File: src/rtl/ddr3_ctrl_pkg.sv
// Shared command/request types for the CPU-side path into the DDR3 controller.
package ddr3_ctrl_pkg;

    localparam int DEF_ADDR_W = 27;  // row 14 + bank 3 + col 10
    localparam int DEF_DATA_W = 64;

    typedef enum logic {
        CMD_RD = 1'b0,
        CMD_WR = 1'b1
    } cmd_e;

    typedef struct packed {
        cmd_e                  cmd;
        logic [DEF_ADDR_W-1:0] addr;
        logic [DEF_DATA_W-1:0] wdata;
    } req_t;

endpackage

File: src/rtl/sync_fifo.sv
// Single-clock show-ahead FIFO: rdata always presents the head entry.
module sync_fifo #(
    parameter int WIDTH = 8,
    parameter int DEPTH = 8
) (
    input  logic                     clk,
    input  logic                     rst_n,
    input  logic                     push,
    input  logic [WIDTH-1:0]         wdata,
    input  logic                     pop,
    output logic [WIDTH-1:0]         rdata,
    output logic [$clog2(DEPTH):0]   count,
    output logic                     full,
    output logic                     empty
);

    localparam int PTR_W = $clog2(DEPTH);
    localparam int CNT_W = PTR_W + 1;

    logic [WIDTH-1:0] mem [DEPTH];
    logic [PTR_W-1:0] wr_ptr;
    logic [PTR_W-1:0] rd_ptr;
    logic             do_push;
    logic             do_pop;

    assign full    = (count == CNT_W'(DEPTH));
    assign empty   = (count == '0);
    assign do_push = push && !full;
    assign do_pop  = pop && !empty;
    assign rdata   = mem[rd_ptr];

    always_ff @(posedge clk) begin
        if (do_push) begin
            mem[wr_ptr] <= wdata;
        end
    end

    // Pointers wrap naturally because DEPTH is a power of two.
    always_ff @(posedge clk or negedge rst_n) begin
        if (!rst_n) begin
            wr_ptr <= '0;
            rd_ptr <= '0;
            count  <= '0;
        end else begin
            if (do_push) wr_ptr <= wr_ptr + PTR_W'(1);
            if (do_pop)  rd_ptr <= rd_ptr + PTR_W'(1);
            case ({do_push, do_pop})
                2'b10:   count <= count + CNT_W'(1);
                2'b01:   count <= count - CNT_W'(1);
                default: count <= count;
            endcase
        end
    end

endmodule

File: src/rtl/cpu_req_queue.sv
// In-order CPU request buffer in front of the DDR3 controller with a cap on
// in-flight reads and a one-cycle registered read-data return path.
module cpu_req_queue
    import ddr3_ctrl_pkg::*;
#(
    parameter int ADDR_W = DEF_ADDR_W,
    parameter int DATA_W = DEF_DATA_W,
    parameter int DEPTH  = 8,
    parameter int MAX_RD = 4
) (
    input  logic                        i_cpu_ck,
    input  logic                        i_cpu_rst_n,
    input  logic                        i_req_valid,
    output logic                        o_req_ready,
    input  logic                        i_req_cmd,
    input  logic [ADDR_W-1:0]           i_req_addr,
    input  logic [DATA_W-1:0]           i_req_wdata,
    output logic                        o_ctl_valid,
    input  logic                        i_ctl_ready,
    output logic                        o_ctl_cmd,
    output logic [ADDR_W-1:0]           o_ctl_addr,
    output logic [DATA_W-1:0]           o_ctl_wdata,
    input  logic                        i_ctl_rvalid,
    input  logic [DATA_W-1:0]           i_ctl_rdata,
    output logic                        o_cpu_rvalid,
    output logic [DATA_W-1:0]           o_cpu_rdata,
    output logic [$clog2(DEPTH):0]      o_count,
    output logic [$clog2(MAX_RD):0]     o_rd_outstanding,
    output logic                        o_error
);

    localparam int RO_W = $clog2(MAX_RD) + 1;
    localparam logic [RO_W-1:0] RD_CAP = RO_W'(MAX_RD);

    typedef struct packed {
        cmd_e              cmd;
        logic [ADDR_W-1:0] addr;
        logic [DATA_W-1:0] wdata;
    } entry_t;

    entry_t            in_entry;
    entry_t            head;
    logic              full;
    logic              empty;
    logic              push;
    logic              pop;
    logic              head_is_rd;
    logic              rd_pop;
    logic              rd_ret;
    logic [RO_W-1:0]   rd_out_p1;
    logic              error_p1;
    logic              cpu_rvalid_p1;
    logic [DATA_W-1:0] cpu_rdata_p1;

    assign in_entry.cmd   = cmd_e'(i_req_cmd);
    assign in_entry.addr  = i_req_addr;
    assign in_entry.wdata = i_req_wdata;

    assign o_req_ready = !full;
    assign push        = i_req_valid && o_req_ready;

    sync_fifo #(
        .WIDTH ($bits(entry_t)),
        .DEPTH (DEPTH)
    ) u_fifo (
        .clk   (i_cpu_ck),
        .rst_n (i_cpu_rst_n),
        .push  (push),
        .wdata (in_entry),
        .pop   (pop),
        .rdata (head),
        .count (o_count),
        .full  (full),
        .empty (empty)
    );

    // A capped read at the head stalls everything behind it to keep order strict.
    assign head_is_rd  = (head.cmd == CMD_RD);
    assign o_ctl_valid = !empty && !(head_is_rd && (rd_out_p1 == RD_CAP));
    assign pop         = o_ctl_valid && i_ctl_ready;
    assign o_ctl_cmd   = head.cmd;
    assign o_ctl_addr  = head.addr;
    assign o_ctl_wdata = head.wdata;

    assign rd_pop = pop && head_is_rd;
    assign rd_ret = i_ctl_rvalid && (rd_out_p1 != '0);

    // Stage p1: read accounting, sticky error and registered return path.
    always_ff @(posedge i_cpu_ck or negedge i_cpu_rst_n) begin
        if (!i_cpu_rst_n) begin
            rd_out_p1     <= '0;
            error_p1      <= 1'b0;
            cpu_rvalid_p1 <= 1'b0;
            cpu_rdata_p1  <= '0;
        end else begin
            case ({rd_pop, rd_ret})
                2'b10:   rd_out_p1 <= rd_out_p1 + RO_W'(1);
                2'b01:   rd_out_p1 <= rd_out_p1 - RO_W'(1);
                default: rd_out_p1 <= rd_out_p1;
            endcase
            if (i_ctl_rvalid && (rd_out_p1 == '0)) begin
                error_p1 <= 1'b1;
            end
            cpu_rvalid_p1 <= i_ctl_rvalid;
            if (i_ctl_rvalid) begin
                cpu_rdata_p1 <= i_ctl_rdata;
            end
        end
    end

    assign o_rd_outstanding = rd_out_p1;
    assign o_error          = error_p1;
    assign o_cpu_rvalid     = cpu_rvalid_p1;
    assign o_cpu_rdata      = cpu_rdata_p1;

endmodule

File: config.mk
export PLATFORM = ihp-sg13g2
export DESIGN_NAME = cpu_req_queue
export DESIGN_NICKNAME = d
export VERILOG_FILES = /design/src/rtl/ddr3_ctrl_pkg.sv /design/src/rtl/sync_fifo.sv /design/src/rtl/cpu_req_queue.sv
export SDC_FILE = /design/constraint.sdc
export NUM_CORES = 1
export LEC_CHECK = 0
export ABC_AREA = 0
export BUFFER_PORTS_ARGS = -buffer_cell sg13g2_buf_2
export CAP_MARGIN = 10
export CORE_MARGIN = 30
export CORE_UTILIZATION = 40
export CTS_BUF_LIST = sg13g2_buf_8
export CTS_CLUSTER_SIZE = 7
export DETAILED_ROUTE_END_ITERATION = 12
export PLACE_DENSITY = 0.62
export SETUP_SLACK_MARGIN = 0.4
export SLEW_MARGIN = 15
export SYNTH_ARGS = -nofsm -noshare
export SYNTH_HDL_FRONTEND = slang
export SYNTH_HIERARCHICAL = 1
export SYNTH_SLANG_ARGS = --single-unit
File: constraint.sdc
create_clock -name i_cpu_ck -period 5.3 [get_ports i_cpu_ck]
set_input_delay 0.53 -clock i_cpu_ck [delete_from_list [all_inputs] [get_ports i_cpu_ck]]
set_output_delay 0.53 -clock i_cpu_ck [all_outputs]
set_load 0.05 [all_outputs]
==> results of run 1 <==
-- registers in the layout (all words and copies together), names as in the netlist --
name,cells
u_fifo/mem,736
o_cpu_rdata,64
u_fifo/count,4
o_rd_outstanding,3
u_fifo/rd_ptr,3
u_fifo/wr_ptr,3
o_cpu_rvalid,1
o_error,1
-- per-stage QoR --
step                setup slack [ps]  instance area, um2
detailed placement              2460               73900
floorplan                       3070               73600
global placement                2460               73900
finish                          2100               78100
global route                    1840               78100
CTS                             1930               78100
-- worst max-delay path, stage by stage, from the launching register on --
cell and delay [ps]:
dfrbpq_1 350, buf_2 220, buf_2 220, buf_1 360
buf_1 430, mux4_1 330, mux2_1 150, buf_2 150
-- cells by family after synthesis --
logic type      count (synthesis)  synth area share (%)
flops                         815                  58.5
simple gates                   53                 0.755
xor+xnor                        7                 0.149
compound gates                 19                 0.295
other cells                     1                0.0106
buf+inv                       258                  6.34
mux                          1076                  34.0
-- layer usage --
layer / vias up / track usage [%] / share of wire, %
Metal2: 9423 / 17.7 / 55
Metal5: - / 0 / 0
Metal4: 0 / 0.0315 / 0.79
Metal1: 10700 / - / -
Metal3: 136 / 11.9 / 45
-- power by group --
part / switching (uW) / internal [uW]
combinational: 4150 / 4520
sequential: 1020 / 12200
clock: 1670 / 2460
-- final cells by class --
| type | instances | area, um2 |
|---|---|---|
| clock buffers | 177 | 4170 |
| clock inverters | 2 | 14.5 |
| fillers | 9312 | 92000 |
| inverters | 7 | 38.1 |
| multi-input cells | 1155 | 24000 |
| flip-flops and latches | 815 | 39900 |
| tie cells | 736 | 5340 |
| repair buffers | 543 | 4550 |
-- synth_stat cells (3+ instances only) --
cell type	instances
mux2_1	892
dfrbpq_1	815
mux4_1	184
buf_1	123
buf_8	56
buf_16	36
buf_4	22
buf_2	14
nand2_1	10
a21oi_1	8
inv_1	7
nor2b_1	7
and2_1	4
nand2b_1	4
nor4_1	4
o21ai_1	4
xnor2_1	4
a221oi_1	3
nand3_1	3
nand4_1	3
nor2_1	3
or2_1	3
xor2_1	3
-- worst paths after layout --
kind / start / to / slack, ps / depth (start not counted)
max: u_fifo/rd_ptr[1]$_DFFE_PN0P_ / o_ctl_addr[17] / 2100 / 7
min: i_ctl_rvalid / o_cpu_rvalid$_DFF_PN0_ / 220 / 1
max reg2reg: u_fifo/count[1]$_DFFE_PN0P_ / u_fifo/mem[3][48]$_DFFE_PP_ / 2650 / 12
min reg2reg: o_error$_DFFE_PN0P_ / o_error$_DFFE_PN0P_ / 310 / 1
max in group asynchronous: i_cpu_rst_n / u_fifo/wr_ptr[2]$_DFFE_PN0P_ / 3910 / 5
min in group asynchronous: i_cpu_rst_n / o_cpu_rdata[54]$_DFFE_PN0P_ / 300 / 1
==> flow_summary.toml, run 1 <==
[logic_synthesis]
synthFlopType = "dfrbpq_1"
synth_top_cell_by_area = "dfrbpq_1"
postSynthAreaPerCell_um2 = 30.6
ys_seq_area_share_pct = 58.5
synth-seq-cells = 815
ys.warnings.count = 4
netlist_top_cells_area = "dfrbpq_1 58%, mux2_1 24%, mux4_1 10%"
netlist_area_um2 = 68300
synthesis.instances = 2229
synth_top_area_share_pct = 58.5
synth.distinct_cells = 34

[cts]
root_buffer = "buf_8"
cts_tree = "built"
cts_max_path_buffers = 4
clkLatencyLatePin_ps = 450
cts_post_setup_buffers_inserted = 0
clock-sinks = 815
cts_made_buffers = 166
h-tree-depth = 5
cts_hold_buf = 0
cts_resized = 0
clk_pin_slew_ps = 30

[finish]
layout.nets = 3585
layout.cells.most_common = "mux2_1"
final_cell_mix = "892 x mux2_1, 815 x dfrbpq_1, 736 x tiehi"
layout-drive-gt1-share_pct = 15.2
final_cells = 3435
area_delta_synth_final_pct = 14.3
fin_util_pct = 45.9
diodes = 0

[die]
core_um2 = 170000
die_y_um = 473
placementRows = 109
dieArea_um2 = 224000
ios = 328
tapCellCount = 0
die_w_um = 473
initial_core_util_pct = 40.1

[timing]
fmax_ghz = 0.313
min_period_over_period_pct = 60.3
period_needed_ps = 3200
setup_viol_count_final = 0
maxSlewHeadroom_pct = 73.5
fin_skew_ps = 11.6
rsz0062_at_grt = "false"
drv_slew = 0
finalHoldViolCount = 0
tightest_slew_ps = 665
drv_fanout = 1
tns_ps = 0
finalHoldWorstSlack_ps = 224

[global_route]
antenna_found_initial = 0
grt_use_total_pct = 7.27
grt_overflow = 0
grt_pass1_wl_um = 188000
grt_max_degree = 17
grt_pass1_vias = 23100

[routing]
drt-total-wl_um = 127000
viasPerCell = 5.90
antenna_left = 0
routedWlPerCell_um = 37.1
dr.pass1.iters = 4
vias = 20300
dr_wl_metal4_um = 1010
wl_metal3_um = 56800
wl_metal2_um = 69600
drc = 0
drtIter0Drc = 666

[outcome]
status = "complete, but fails checks"
violations = "fanout limit"

[job]
maxCapViolCount = 0

[place]
dp.cells = 3256
portBuffers = 327
dp_hpwl_um = 95900
gp_congestion = 0.522

[critical_path]
worstPathMaxFanout = 8
endpoint_kind = "primary output"
path_class = "register to primary output"
arrival_ps = 2670
cp.required_ps = 4770
critPathLaunchType = "register"

[worst_hold_path]
hold_class = "input port to register"

[power_and_ir_drop]
leakage_uw = 6.31
powerDensity_nw_per_um2 = 334
total_power_uw = 26100
ir_drop_v = 0.00545
Power figures use the tool's default switching activity.
==> run 2, diff against run 1 <==
--- a/config.mk
+++ b/config.mk
@@ -13,7 +13,7 @@
 export CTS_BUF_LIST = sg13g2_buf_8
 export CTS_CLUSTER_SIZE = 7
 export DETAILED_ROUTE_END_ITERATION = 12
-export PLACE_DENSITY = 0.62
+export PLACE_DENSITY = 0.64
 export SETUP_SLACK_MARGIN = 0.4
 export SLEW_MARGIN = 15
 export SYNTH_ARGS = -nofsm -noshare
==> constraint.sdc (replaced) <==
create_clock -name i_cpu_ck -period 2.9 [get_ports i_cpu_ck]
set_input_delay 0.29 -clock i_cpu_ck [delete_from_list [all_inputs] [get_ports i_cpu_ck]]
set_output_delay 0.29 -clock i_cpu_ck [all_outputs]
set_load 0.05 [all_outputs]
==> flow_summary.toml, run 2 (synthesis gave the netlist of run 1 again) <==
[critical_path]
arrival_ps = 1940
endpoint_kind = "primary output"
worstPathMaxFanout = 8
critPathLaunchType = "register"
cp.required_ps = 2610
path_class = "register to primary output"

[place]
dp_hpwl_um = 90700
gp_congestion = 0.524
portBuffers = 327

[cts]
cts_tree = "built"
clock-sinks = 815
cts_made_buffers = 166
root_buffer = "buf_8"
clkLatencyLatePin_ps = 450
h-tree-depth = 5
cts_post_setup_buffers_inserted = 0
cts_max_path_buffers = 4
clk_pin_slew_ps = 30

[finish]
layout-drive-gt1-share_pct = 16.6
layout.cells.most_common = "mux2_1"
top_register = "u_fifo/mem"
final_cell_mix = "892 x mux2_1, 813 x dfrbpq_1, 736 x tiehi"
area_delta_synth_final_pct = 16.7
largest_reg_flops = 736
diodes = 0
fin_util_pct = 46.8
layout.nets = 3688

[timing]
tns_ps = 0
setup_viol_count_final = 0
drv_fanout = 1
fin_skew_ps = 14.3
finalHoldViolCount = 0
period_needed_ps = 2230
tightest_slew_ps = 467
drv_slew = 0
maxSlewHeadroom_pct = 81.4
rsz0062_at_grt = "false"
fmax_ghz = 0.448
min_period_over_period_pct = 77.1

[routing]
drtIter0Drc = 693
drc = 0
dr.pass1.iters = 4
vias = 20000
viasPerCell = 5.66
antenna_left = 0
drt-total-wl_um = 123000
routedWlPerCell_um = 34.9

[job]
maxCapViolCount = 0

[global_route]
antenna_found_initial = 0
grt_pass1_wl_um = 182000
grt_overflow = 0
grt_max_degree = 17
grt_use_total_pct = 7.07
grt_pass1_vias = 23100

[die]
initial_core_util_pct = 40.1
die_w_um = 473
dieArea_um2 = 224000
tapCellCount = 0
placementRows = 109
ios = 328
die_y_um = 473
core_um2 = 170000

[power_and_ir_drop]
ir_drop_v = 0.00722
leakage_uw = 6.24
powerDensity_nw_per_um2 = 597

[outcome]
status = "complete, but fails checks"
violations = "fanout limit"

[worst_hold_path]
hold_class = "input port to register"
## run 2: layout make-up
type                       instances  area (um2)
inverter                           7        38.1
tie                              736        5340
clock inverter                     2        14.5
multi-input combinational       1155       24000
fill                            9225       90400
clock buffer                     177        4170
sequential                       815       39900
timing repair buffer             646        6160
## run 2: metrics by stage
stage                     hold slack [ps]  power [uW]  setup WS, ps  instance area, um2  cells
after detailed placement              296       40400           556               74400   3293
after CTS                            6.23       48100           402               79600   3537
after floorplan                       280       36600           670               73600   2964
after global placement                297       40300           602               74400   3293
after global routing                 5.13       49800           452               79700   3538
final                                94.9       47600           665               79700   3538
## run 2: report_power, final
group | switching (uW) | internal, uW
sequential | 1800 | 22400
combinational | 7440 | 8390
clock | 3090 | 4490
## run 2: worst max-delay path, stage by stage, from the launching register on
cell      delay, ps
dfrbpq_2        280
buf_4           180
buf_1           200
buf_4           230
mux4_1          260
mux2_1          180
buf_2           170
## run 2: path summary, 6_finish.rpt
| kind | start | to | slack [ps] | cells past startpoint |
|---|---|---|---|---|
| min in group asynchronous | i_cpu_rst_n | o_cpu_rdata[43]$_DFFE_PN0P_ | 440 | 2 |
| max in group asynchronous | i_cpu_rst_n | o_cpu_rdata[25]$_DFFE_PN0P_ | 1690 | 5 |
| hold / removal | i_req_wdata[50] | u_fifo/mem[4][50]$_DFFE_PP_ | 90 | 2 |
| hold reg to reg | u_fifo/wr_ptr[0]$_DFFE_PN0P_ | u_fifo/wr_ptr[0]$_DFFE_PN0P_ | 300 | 1 |
| setup reg to reg | u_fifo/count[1]$_DFFE_PN0P_ | u_fifo/mem[7][48]$_DFFE_PP_ | 730 | 10 |
| setup / recovery | u_fifo/rd_ptr[1]$_DFFE_PN0P_ | o_ctl_addr[11] | 670 | 6 |
## run 2: metal layers
metal | wire length, um | share of wire (%) | track usage, %
Metal5 | 0 | 0 | 0
Metal4 | 718 | 0.58 | 0.102
Metal3 | 58400 | 47 | 12.3
Metal2 | 64300 | 52 | 16.1
## run 2: timing repair
item	in CTS	in global routing
hold buffers	65	1
endpoints found under the setup margin	24	79
endpoints found under the hold margin	65	1
gates resized for setup	6	10
